`src/rtl/simplerisc_pkg.sv`:
```
`default_nettype none
// +----------------------------------------------------------------------------+
// | simplerisc_pkg : SimpleRisc opcodes, immediate modifiers, IF/OF latch types |
// | Revision 1.0                                                               |
// +----------------------------------------------------------------------------+
package simplerisc_pkg;

  localparam logic [4:0] OP_MOV  = 5'b01001;
  localparam logic [4:0] OP_NOP  = 5'b01101;
  localparam logic [4:0] OP_ST   = 5'b01111;
  localparam logic [4:0] OP_BEQ  = 5'b10000;
  localparam logic [4:0] OP_BGT  = 5'b10001;
  localparam logic [4:0] OP_B    = 5'b10010;
  localparam logic [4:0] OP_CALL = 5'b10011;
  localparam logic [4:0] OP_RET  = 5'b10100;

  localparam logic [31:0] SR_NOP_WORD = 32'h6800_0000;
  localparam logic [3:0]  REG_RA      = 4'd15;

  localparam logic [1:0] MOD_SEXT = 2'b00;
  localparam logic [1:0] MOD_ZEXT = 2'b01;
  localparam logic [1:0] MOD_HIGH = 2'b10;

  typedef enum logic [0:0] {
    ST_RUN    = 1'b0,
    ST_SQUASH = 1'b1
  } latch_state_e;

  typedef struct packed {
    logic [4:0]  opcode;
    logic        is_imm;
    logic [3:0]  rd;
    logic [3:0]  rs1;
    logic [3:0]  rs2;
    logic [31:0] imm;
    logic [31:0] target;
  } predecode_t;

endpackage
`default_nettype wire

```
`src/rtl/simplerisc_predecode.sv`:
```
`default_nettype none
// +----------------------------------------------------------------------------+
// | simplerisc_predecode : combinational field, immediate and target decode    |
// | Revision 1.0                                                               |
// +----------------------------------------------------------------------------+
module simplerisc_predecode
  import simplerisc_pkg::*;
(
  input  logic [31:0] word_i,
  input  logic [31:0] pc_i,
  output predecode_t  dec_o
);

  always_comb begin
    dec_o        = '0;
    dec_o.opcode = word_i[31:27];
    dec_o.is_imm = word_i[26];
    dec_o.rd     = word_i[25:22];
    // ret reads ra; st reads its data register from the rd slot
    dec_o.rs1    = (word_i[31:27] == OP_RET) ? REG_RA : word_i[21:18];
    dec_o.rs2    = (word_i[31:27] == OP_ST) ? word_i[25:22] : word_i[17:14];

    case (word_i[17:16])
      MOD_ZEXT: dec_o.imm = {16'h0000, word_i[15:0]};
      MOD_HIGH: dec_o.imm = {word_i[15:0], 16'h0000};
      default:  dec_o.imm = {{16{word_i[15]}}, word_i[15:0]};
    endcase

    dec_o.target = pc_i + {{3{word_i[26]}}, word_i[26:0], 2'b00};
  end

endmodule
`default_nettype wire

```
`src/rtl/if_of_latch.sv`:
```
`default_nettype none
// +----------------------------------------------------------------------------+
// | if_of_latch : IF/OF pipeline latch with stall hold, branch squash, predecode|
// | Revision 1.0                                                               |
// +----------------------------------------------------------------------------+
module if_of_latch
  import simplerisc_pkg::*;
#(
  parameter int unsigned FLUSH_DEPTH = 2,
  parameter logic [31:0] NOP_WORD    = SR_NOP_WORD
) (
  input  logic        Clk,
  input  logic        Reset,
  input  logic [31:0] Instruction,
  input  logic [31:0] PC_Current,
  input  logic        IF_Valid,
  input  logic        Stall,
  input  logic        IsBranchTaken,
  output logic [31:0] OF_Instruction,
  output logic [31:0] OF_PC,
  output logic        OF_Valid,
  output logic [4:0]  OF_Opcode,
  output logic        OF_IsImm,
  output logic [3:0]  OF_Rd,
  output logic [3:0]  OF_Rs1,
  output logic [3:0]  OF_Rs2,
  output logic [31:0] OF_Imm,
  output logic [31:0] OF_BranchTarget,
  output logic [15:0] Bubble_Count
);

  localparam logic [1:0] CNT_INIT = 2'(FLUSH_DEPTH - 1);

  latch_state_e state_q;
  logic [1:0]   cnt_q;
  logic [1:0]   cnt_dec_d;
  logic [31:0]  instr_q;
  logic [31:0]  pc_q;
  logic         valid_q;
  predecode_t   dec_q;
  logic [15:0]  bubble_q;

  logic         nop_d;
  logic         load_d;
  logic [31:0]  word_d;
  logic [31:0]  pc_d;
  predecode_t   dec_d;
  logic [15:0]  bubble_d;

  // Reset is folded into the decode input so the reset image is the nop's decode at PC 0
  assign nop_d     = Reset | IsBranchTaken | (state_q == ST_SQUASH) | ~IF_Valid;
  assign load_d    = IsBranchTaken | ~Stall;
  assign word_d    = nop_d ? NOP_WORD : Instruction;
  assign pc_d      = Reset ? 32'h0 : PC_Current;
  assign bubble_d  = (nop_d && (bubble_q != 16'hFFFF)) ? bubble_q + 16'd1 : bubble_q;
  assign cnt_dec_d = cnt_q - 2'd1;

  simplerisc_predecode u_predecode (
    .word_i (word_d),
    .pc_i   (pc_d),
    .dec_o  (dec_d)
  );

  always_ff @(posedge Clk) begin
    if (Reset) begin
      state_q  <= ST_RUN;
      cnt_q    <= 2'd0;
      instr_q  <= NOP_WORD;
      pc_q     <= 32'h0;
      valid_q  <= 1'b0;
      dec_q    <= dec_d;
      bubble_q <= 16'h0000;
    end else begin
      if (load_d) begin
        instr_q  <= word_d;
        pc_q     <= pc_d;
        valid_q  <= ~nop_d;
        dec_q    <= dec_d;
        bubble_q <= bubble_d;
      end
      if (IsBranchTaken) begin
        cnt_q   <= CNT_INIT;
        state_q <= (CNT_INIT == 2'd0) ? ST_RUN : ST_SQUASH;
      end else if (!Stall && (state_q == ST_SQUASH)) begin
        cnt_q   <= cnt_dec_d;
        state_q <= (cnt_dec_d == 2'd0) ? ST_RUN : ST_SQUASH;
      end
    end
  end

  assign OF_Instruction  = instr_q;
  assign OF_PC           = pc_q;
  assign OF_Valid        = valid_q;
  assign OF_Opcode       = dec_q.opcode;
  assign OF_IsImm        = dec_q.is_imm;
  assign OF_Rd           = dec_q.rd;
  assign OF_Rs1          = dec_q.rs1;
  assign OF_Rs2          = dec_q.rs2;
  assign OF_Imm          = dec_q.imm;
  assign OF_BranchTarget = dec_q.target;
  assign Bubble_Count    = bubble_q;

endmodule
`default_nettype wire

```
`config.mk`:
```
export PLATFORM = asap7
export DESIGN_NAME = if_of_latch
export DESIGN_NICKNAME = d
export VERILOG_FILES = /design/src/rtl/simplerisc_pkg.sv /design/src/rtl/simplerisc_predecode.sv /design/src/rtl/if_of_latch.sv
export SDC_FILE = /design/constraint.sdc
export NUM_CORES = 1
export LEC_CHECK = 0
export BUFFER_PORTS_ARGS = -buffer_cell BUFx2_ASAP7_75t_R
export CAP_MARGIN = 20
export CORE_UTILIZATION = 50
export CORNER = BC
export CTS_CLUSTER_DIAMETER = 25
export CTS_CLUSTER_SIZE = 25
export DETAILED_ROUTE_END_ITERATION = 7
export GPL_TIMING_DRIVEN = 0
export HOLD_SLACK_MARGIN = 12.0
export PLACE_DENSITY = 0.85
export SYNTH_ARGS = -nofsm -noshare
export SYNTH_HDL_FRONTEND = slang
export SYNTH_SLANG_ARGS = --single-unit
```
`constraint.sdc`:
```
# times in ps, capacitances in fF
create_clock -name Clk -period 715 [get_ports Clk]
set_clock_uncertainty 20 [all_clocks]
set_input_delay 178.75 -clock Clk [delete_from_list [all_inputs] [get_ports Clk]]
set_output_delay 178.75 -clock Clk [all_outputs]
set_load 3 [all_outputs]
```
==> key figures, run 1 <==
Outcome
  – Status: finished, final reports clean

Route
  – Pre-antenna DRT Iters: 6
  – Max layer used: M5
  – WL M3: 1.86 mm
  – Vias/cell: 7.78
  – Initial DRC count: 346
  – WL M2: 1.28 mm
  – WL final: 4.03 mm
  – Routed vias: 12300
  – WL/cell: 2.55 µm
  – Antenna Nets Post-Route: 0
  – M4 wire len: 683 µm
  – DR DRC count: 0

STA
  – Unrepaired setup endpoints after global routing: false
  – Final worst slack: 153 ps
  – Tmin final: 562 ps
  – Slew @ Worst Pin: 59.1 ps
  – Setup TNS: 0 ps
  – Final setup fails: 0
  – Hold Slack: 15.5 ps
  – Pins over their slew limit: 0
  – Final Hold Viols: 0
  – Final worst-path cycle share: 0.786
  – Max transition margin: 0.815
  – Fmax: 1780 MHz

Pwr
  – LEAKAGE: 110 nW
  – Tot Pwr: 0.906 mW
  – Switching Share: 0.319
  – Power Density: 5270 nW/µm²
  – Gate power share: 0.211
  – Worst ir drop on vdd: 0.00320 V
  – Clock power share: 0.369
  – Seq pwr share: 0.419
  – Total internal power: 0.617 mW
  – NetSw: 0.289 mW

Worst setup path
  – Worst Path Required: 748 ps
  – CP bufs+invs: 6
  – Slowest cell on crit path: OR3x1
  – Crit path depth: 18
  – Critical Path Sink Type: flop
  – Reg-to-Reg End: OF_BranchTarget[26]$_DFFE_PP_
  – FF-to-FF Start: state_q$_SDFFE_PP0P_
  – Reg2Reg Setup Slack: 228 ps
  – Dominant delay contributor by cell family on the critical path: buffers and inverters
  – Crit Path Class: in2reg
  – Most frequent CP cell: BUFx2
  – R2R depth: 17
  – Setup crit start: Reset
  – CP endpoint: OF_BranchTarget[26]$_DFFE_PP_
  – WP data arrival: 595 ps
  – CP Launch Type: input port
  – Max FO, Critical Path: 10
  – Crit path cell chain: BUFx2, NOR2x2, AND2x2, BUFx2, BUFx2, BUFx2, BUFx2, NAND2x1, INVx1, FAx1, OR3x1, OA211x2, OA21x2, OAI21x1, AO21x1, AO21x1, XOR2x2, AO21x1
  – Largest stage delay, worst path: 32 ps

Floorplan
  – Core Rows: 62
  – Core outline area: 285 µm²
  – Initial core utilization: 0.510
  – Io pins: 232
  – Chip width: 19.0 µm
  – Die area: 363 µm²
  – Die Ht: 19.0 µm

Clock tree
  – CTS Hold Buffers Added: 0
  – Clock tree from TritonCTS: built
  – Clock buffer count from CTS: 17
  – H-tree Lvls: 4
  – Worst-skew pair later-pin latency: 65 ps
  – Post-CTS Setup Inserts: 0
  – CTS root buf: BUFx4
  – CTS sink cnt: 166
  – Clk slew on worst S/H paths: 15 ps
  – CTS resizes: 0
  – Max Buffers Root-to-Sink: 2

Finish
  – Syn-to-layout area delta: 18.3%
  – Ant. Diodes: 0
  – Util after Layout: 0.603
  – Fill cells: 1505
  – Fraction of layout cells with a size suffix above 1: 0.402
  – Nets: 1516

Logic synthesis
  – Seq/Total Area, Yosys: 0.333
  – Post-synth ARST share: 0
  – Syn_nets: 1276
  – Syn avg cell area: 0.120 µm²
  – Cells after synthesis: 1206
  – Yosys warns: 1
  – Post-Syn Area: 145 µm²
  – Top FF cell, synth: DFFHQNx1
  – Synth unique cells: 55
  – #FFs+latches synth: 166

Place
  – Setup WS pre-CTS: 96.4 ps
  – RePlAce Congestion: 0.616
  – Detailed Place HPWL: 3.27 mm
  – Port Buffer Count: 221

Flow run
  – Max Cap Viol: 0

Global routing
  – Total gr overflow: 0
  – Vias in the first global route: 11200
  – Global-route wire length before repair: 6.00 mm
  – Total GRT Usage: 0.132
  – Largest net degree at the start of global routing: 19

Hold path
  – Worst min-delay path class: reg2reg
power by group through the flow:
stage	registers, mW	clock network (mW)	logic [mW]
3_3_place_gp	0.391	0	0.188
4_1_cts	0.380	0.335	0.190
6_report	0.380	0.335	0.191
2_1_floorplan	0.390	0	0.139
3_5_place_dp	0.391	0	0.190
5_1_grt	0.380	0.345	0.198
state kept, by name, summed over array words and instances, names as in the netlist, 4 cells and up:
register         count
OF_Rd                4
Bubble_Count        16
OF_Instruction      32
OF_Imm              32
OF_PC               32
OF_BranchTarget     32
OF_Rs1               4
OF_Opcode            5
OF_Rs2               4
layout make-up:
| cell class | instances | area [µm²] | share of cell area |
|---|---|---|---|
| clock inverter | 14 | 3.25 | 0.0189 |
| clock buffer | 18 | 3.60 | 0.0210 |
| timing repair buffer | 221 | 16.1 | 0.0938 |
| tap | 124 | 3.62 | 0.0210 |
| buffer | 81 | 6.81 | 0.0396 |
| sequential | 166 | 48.4 | 0.282 |
| inverter | 225 | 9.91 | 0.0577 |
| multi-input combinational | 734 | 80.1 | 0.466 |
stage by stage:
step / instances / instance area (µm²)
3_3_place_gp: 1551 / 165
6_report: 1583 / 172
4_1_cts: 1583 / 172
5_1_grt: 1583 / 172
3_5_place_dp: 1551 / 165
2_1_floorplan: 1206 / 145
worst min path at each step:
stage | from | end | slack [ps] | cells past startpoint
6_report | OF_Imm[19]$_DFFE_PP_ | OF_Imm[19]$_DFFE_PP_ | 16 | 1
5_1_grt | OF_PC[6]$_SDFFE_PP0P_ | OF_PC[6]$_SDFFE_PP0P_ | 17 | 1
2_1_floorplan | OF_Imm[16]$_DFFE_PP_ | OF_Imm[16]$_DFFE_PP_ | 14 | 1
3_3_place_gp | OF_Imm[28]$_DFFE_PP_ | OF_Imm[28]$_DFFE_PP_ | 15 | 1
3_5_place_dp | OF_Imm[28]$_DFFE_PP_ | OF_Imm[28]$_DFFE_PP_ | 15 | 1
4_1_cts | OF_Imm[28]$_DFFE_PP_ | OF_Imm[28]$_DFFE_PP_ | 15 | 1
cell usage in the layout (no fill, tap or decap), types with 4 or more instances in the layout:
cell type | netlist | final
BUFx3 | 9 | 9
DFFHQNx1 | 166 | 166
AO32x1 | 61 | 61
AND3x1 | 62 | 62
AOI211x1 | 8 | 8
AOI22x1 | 27 | 27
MAJx2 | 13 | 13
AND4x1 | 14 | 14
XOR2x2 | 8 | 8
NAND2x1 | 51 | 51
AO21x1 | 106 | 106
AO22x1 | 5 | 5
OR5x1 | 4 | 4
NOR2x1 | 21 | 21
OA21x2 | 39 | 39
AND2x2 | 85 | 85
OR4x1 | 24 | 24
INVx5 | 1 | 4
XNOR2x2 | 32 | 32
CKINVDCx6p67 | 0 | 4
AO31x2 | 11 | 11
OR2x2 | 15 | 15
BUFx2 | 65 | 286
OA211x2 | 27 | 27
OR3x1 | 39 | 39
BUFx10 | 0 | 16
AO221x1 | 9 | 9
INVx1 | 223 | 223
AOI21x1 | 24 | 24
OAI21x1 | 11 | 11
AOI221x1 | 6 | 6
cell usage after synthesis (all sizes together), types with 24 or more instances:
master | n | area share
OA211 | 27 | 0.022
AO32 | 61 | 0.049
AOI21 | 24 | 0.019
DFFHQN | 166 | 0.33
AO21 | 108 | 0.065
OR4 | 25 | 0.018
OA21 | 39 | 0.027
INV | 225 | 0.068
OR3 | 40 | 0.024
BUF | 81 | 0.047
XNOR2 | 33 | 0.037
AND3 | 62 | 0.037
AOI22 | 27 | 0.027
AND2 | 87 | 0.053
NAND2 | 54 | 0.034
layer usage:
metal / vias up / GRT usage
M6: 0 / 0
M7: - / 0
M5: 0 / 0.0428
M2: 6459 / 0.274
M3: 1065 / 0.262
M1: 4610 / -
M4: 188 / 0.0715
kinds of logic after synthesis:
group,synth area share
compound gates,0.281
buf+inv,0.115
fa+ha+maj,0.0132
simple gates,0.211
flops,0.333
xor+xnor,0.0466
No activity file was read; power rests on OpenSTA's default activity.
==> inputs of run 2 (changes only) <==
Settings changed: PLACE_DENSITY 0.85 to 0.88.
Clock period 715 ps to 485 ps, I/O delays scaled along.
==> run 2 against run 1 <==
- setup slack got worse by 140 ps
- combinational power increased by 48%
- via count barely moved
- worst hold slack lost 0.20 ps
- global-route usage increased by 0.099 points
- count of clock-buffer cells in the layout did not move
- routed wire length increased by 0.89%
- register-to-register slack worse by 200 ps
- die area did not move
- critical path depth is the same
- final cell count about the same
- total power grew 47%
- largest power group unchanged
==> key figures, run 2 (synthesized netlist as in run 1, its figures left out) <==
Pwr
  – Total internal power: 0.909 mW (+47%)
  – Clock power share: 0.367 (-0.002)
  – NetSw: 0.423 mW (+46%)
  – LEAKAGE: 110 nW (+0.20%)
  – Switching Share: 0.317 (-0.00135)
  – Worst ir drop on vdd: 0.00399 V (+25%)
  – Gate power share: 0.212 (about the same)
  – Tot Pwr: 1.33 mW (+47%)
  – Power Density: 7760 nW/µm² (+47%)
  – Seq pwr share: 0.421 (+0.002)

Route
  – DR DRC count: 0 (unchanged)
  – WL/cell: 2.57 µm (+0.83%)
  – Pre-antenna DRT Iters: 4 (-2)
  – Routed vias: 12300 (-0.024%)
  – Antenna Nets Post-Route: 0 (unchanged)
  – Initial DRC count: 308 (-11%)
  – Vias/cell: 7.78 (about the same)
  – WL final: 4.07 mm (+0.89%)

Worst setup path
  – Setup crit start: Reset
  – Largest stage delay, worst path: 30 ps (-2 ps)
  – Critical Path Sink Type: flop
  – CP Launch Type: input port
  – R2R depth: 17 (unchanged)
  – CP endpoint: OF_BranchTarget[26]$_DFFE_PP_
  – FF-to-FF Start: state_q$_SDFFE_PP0P_
  – Max FO, Critical Path: 10 (unchanged)
  – Reg-to-Reg End: OF_BranchTarget[28]$_DFFE_PP_
  – Worst Path Required: 518 ps (-230 ps)
  – Crit Path Class: in2reg
  – Crit path cell chain: BUFx2, NOR2x2, AND2x2, BUFx2, BUFx3, BUFx3, BUFx3, NAND2x1, INVx1, FAx1, OR3x1, OA211x2, OA21x2, OAI21x1, AO21x1, AO21x1, XOR2x2, AO21x1
  – WP data arrival: 510 ps (-85 ps)
  – Reg2Reg Setup Slack: 24 ps (-203 ps)
  – Slowest cell on crit path: OR3x1

Floorplan
  – Core Rows: 62 (unchanged)
  – Die area: 363 µm² (unchanged)
  – Core outline area: 285 µm² (unchanged)
  – Io pins: 232 (unchanged)
  – Die Ht: 19.0 µm (unchanged)
  – Chip width: 19.0 µm (unchanged)
  – Initial core utilization: 0.510 (unchanged)

Clock tree
  – CTS sink cnt: 166 (unchanged)
  – CTS resizes: 0 (unchanged)
  – CTS Hold Buffers Added: 0 (unchanged)
  – Clock buffer count from CTS: 17 (unchanged)
  – Worst-skew pair later-pin latency: 64 ps (about the same)
  – CTS root buf: BUFx4
  – Clock tree from TritonCTS: built
  – H-tree Lvls: 4 (unchanged)
  – Max Buffers Root-to-Sink: 2 (unchanged)
  – Clk slew on worst S/H paths: 15 ps (about the same)

Finish
  – Highest-count cells in the layout ignoring fill and taps: BUFx2, INVx1, DFFHQNx1
  – Syn-to-layout area delta: 18.2% (about the same)
  – Nets: 1517 (+0.066%)
  – Util after Layout: 0.603 (about the same)
  – Fraction of layout cells with a size suffix above 1: 0.403 (+0.000409)
  – Ant. Diodes: 0 (unchanged)
  – Commonest non-fill, non-tap cell in the layout: BUFx2
  – Fill cells: 1463 (-2.8%)
  – Final Cell Area: 172 µm² (about the same)

Global routing
  – Total GRT Usage: 0.133 (+0.000993)
  – Largest net degree at the start of global routing: 19 (unchanged)
  – Vias in the first global route: 11100 (-1.1%)
  – Global-route wire length before repair: 6.04 mm (+0.62%)
  – Total gr overflow: 0 (unchanged)

STA
  – Final setup fails: 0 (unchanged)
  – Pins over their slew limit: 0 (unchanged)
  – Slew @ Worst Pin: 58.5 ps (-0.533 ps)
  – Final Hold Viols: 0 (unchanged)
  – Tmin final: 477 ps
  – Final worst-path cycle share: 0.983
  – Hold Slack: 15.3 ps (-0.195 ps)
  – Max transition margin: 0.817 (+0.00167)
  – Unrepaired setup endpoints after global routing: false
  – Fmax: 2100 MHz

Place
  – Detailed Place HPWL: 3.28 mm (+0.56%)
  – Post-DP Area: 165 µm² (about the same)
  – RePlAce Congestion: 0.615 (-0.15%)
  – Port Buffer Count: 221 (unchanged)

Outcome
  – Status: finished, final reports clean

Hold path
  – Worst min-delay path class: reg2reg

Flow run
  – Max Cap Viol: 0 (unchanged)
run 2: cell types whose count changed in the layout (fill, tap and decap cells not counted), sizes merged:
| cell | change |
|---|---|
| BUF | +1 |
| CKINVDC | -1 |
| INV | +1 |
run 2: layout make-up:
class | instances | area, µm² | share of cell area
inverter | 225 | 9.91 | 0.0578
tap | 124 | 3.62 | 0.0211
sequential | 166 | 48.4 | 0.282
clock inverter | 14 | 2.96 | 0.0172
timing repair buffer | 222 | 16.2 | 0.0944
multi-input combinational | 734 | 80.1 | 0.467
clock buffer | 18 | 3.60 | 0.0210
buffer | 81 | 6.85 | 0.0399
run 2: worst min path at each step:
stage	from	endpoint	slack, ps	cells past startpoint
CTS	OF_Imm[18]$_DFFE_PP_	OF_Imm[18]$_DFFE_PP_	15	1
finish	OF_Imm[16]$_DFFE_PP_	OF_Imm[16]$_DFFE_PP_	15	1
detailed placement	OF_Imm[16]$_DFFE_PP_	OF_Imm[16]$_DFFE_PP_	15	1
global route	OF_Imm[16]$_DFFE_PP_	OF_Imm[16]$_DFFE_PP_	17	1
floorplan	OF_Imm[16]$_DFFE_PP_	OF_Imm[16]$_DFFE_PP_	14	1
global placement	OF_Imm[28]$_DFFE_PP_	OF_Imm[28]$_DFFE_PP_	15	1
run 2: timing repair:
action / CTS / global route
setup buffers: 0 / 1
endpoints found under the hold margin: 0 / 0
endpoints found under the setup margin: 0 / 2
run 2: layer usage:
layer | global-route usage | routed length (µm)
M5 | 0.0443 | 204
M3 | 0.262 | 1880
M6 | 0 | 0
M4 | 0.0649 | 693
M7 | 0 | 2
M2 | 0.283 | 1280
run 2: stage by stage:
| step | std cells | setup TNS (ps) | setup slack (ps) |
|---|---|---|---|
| 3_3_place_gp | 1551 | -449 | -55.3 |
| 6_report | 1584 | 0 | 8.13 |
| 4_1_cts | 1583 | 0 | 10.2 |
| 5_1_grt | 1584 | 0 | 3.75 |
| 2_1_floorplan | 1206 | 0 | 1.60 |
| 3_5_place_dp | 1551 | -485 | -58.0 |
run 2: power by group through the flow:
stage	Combinational, mW	Sequential, mW	Clock, mW
after floorplan	0.204	0.575	0
after global placement	0.277	0.576	0
after detailed placement	0.280	0.577	0
after CTS	0.281	0.561	0.489
after global routing	0.292	0.561	0.506
final	0.283	0.560	0.489
run 2: critical path, delay by kind of cell:
| family | cells | cell delay, ps |
|---|---|---|
| AND/OR/NAND/NOR | 4 | 74 |
| buffers and inverters | 6 | 130 |
| adder cells (fa/ha/maj) | 1 | 23 |
| AO/OA/AOI/OAI | 6 | 124 |
| XOR/XNOR | 1 | 28 |
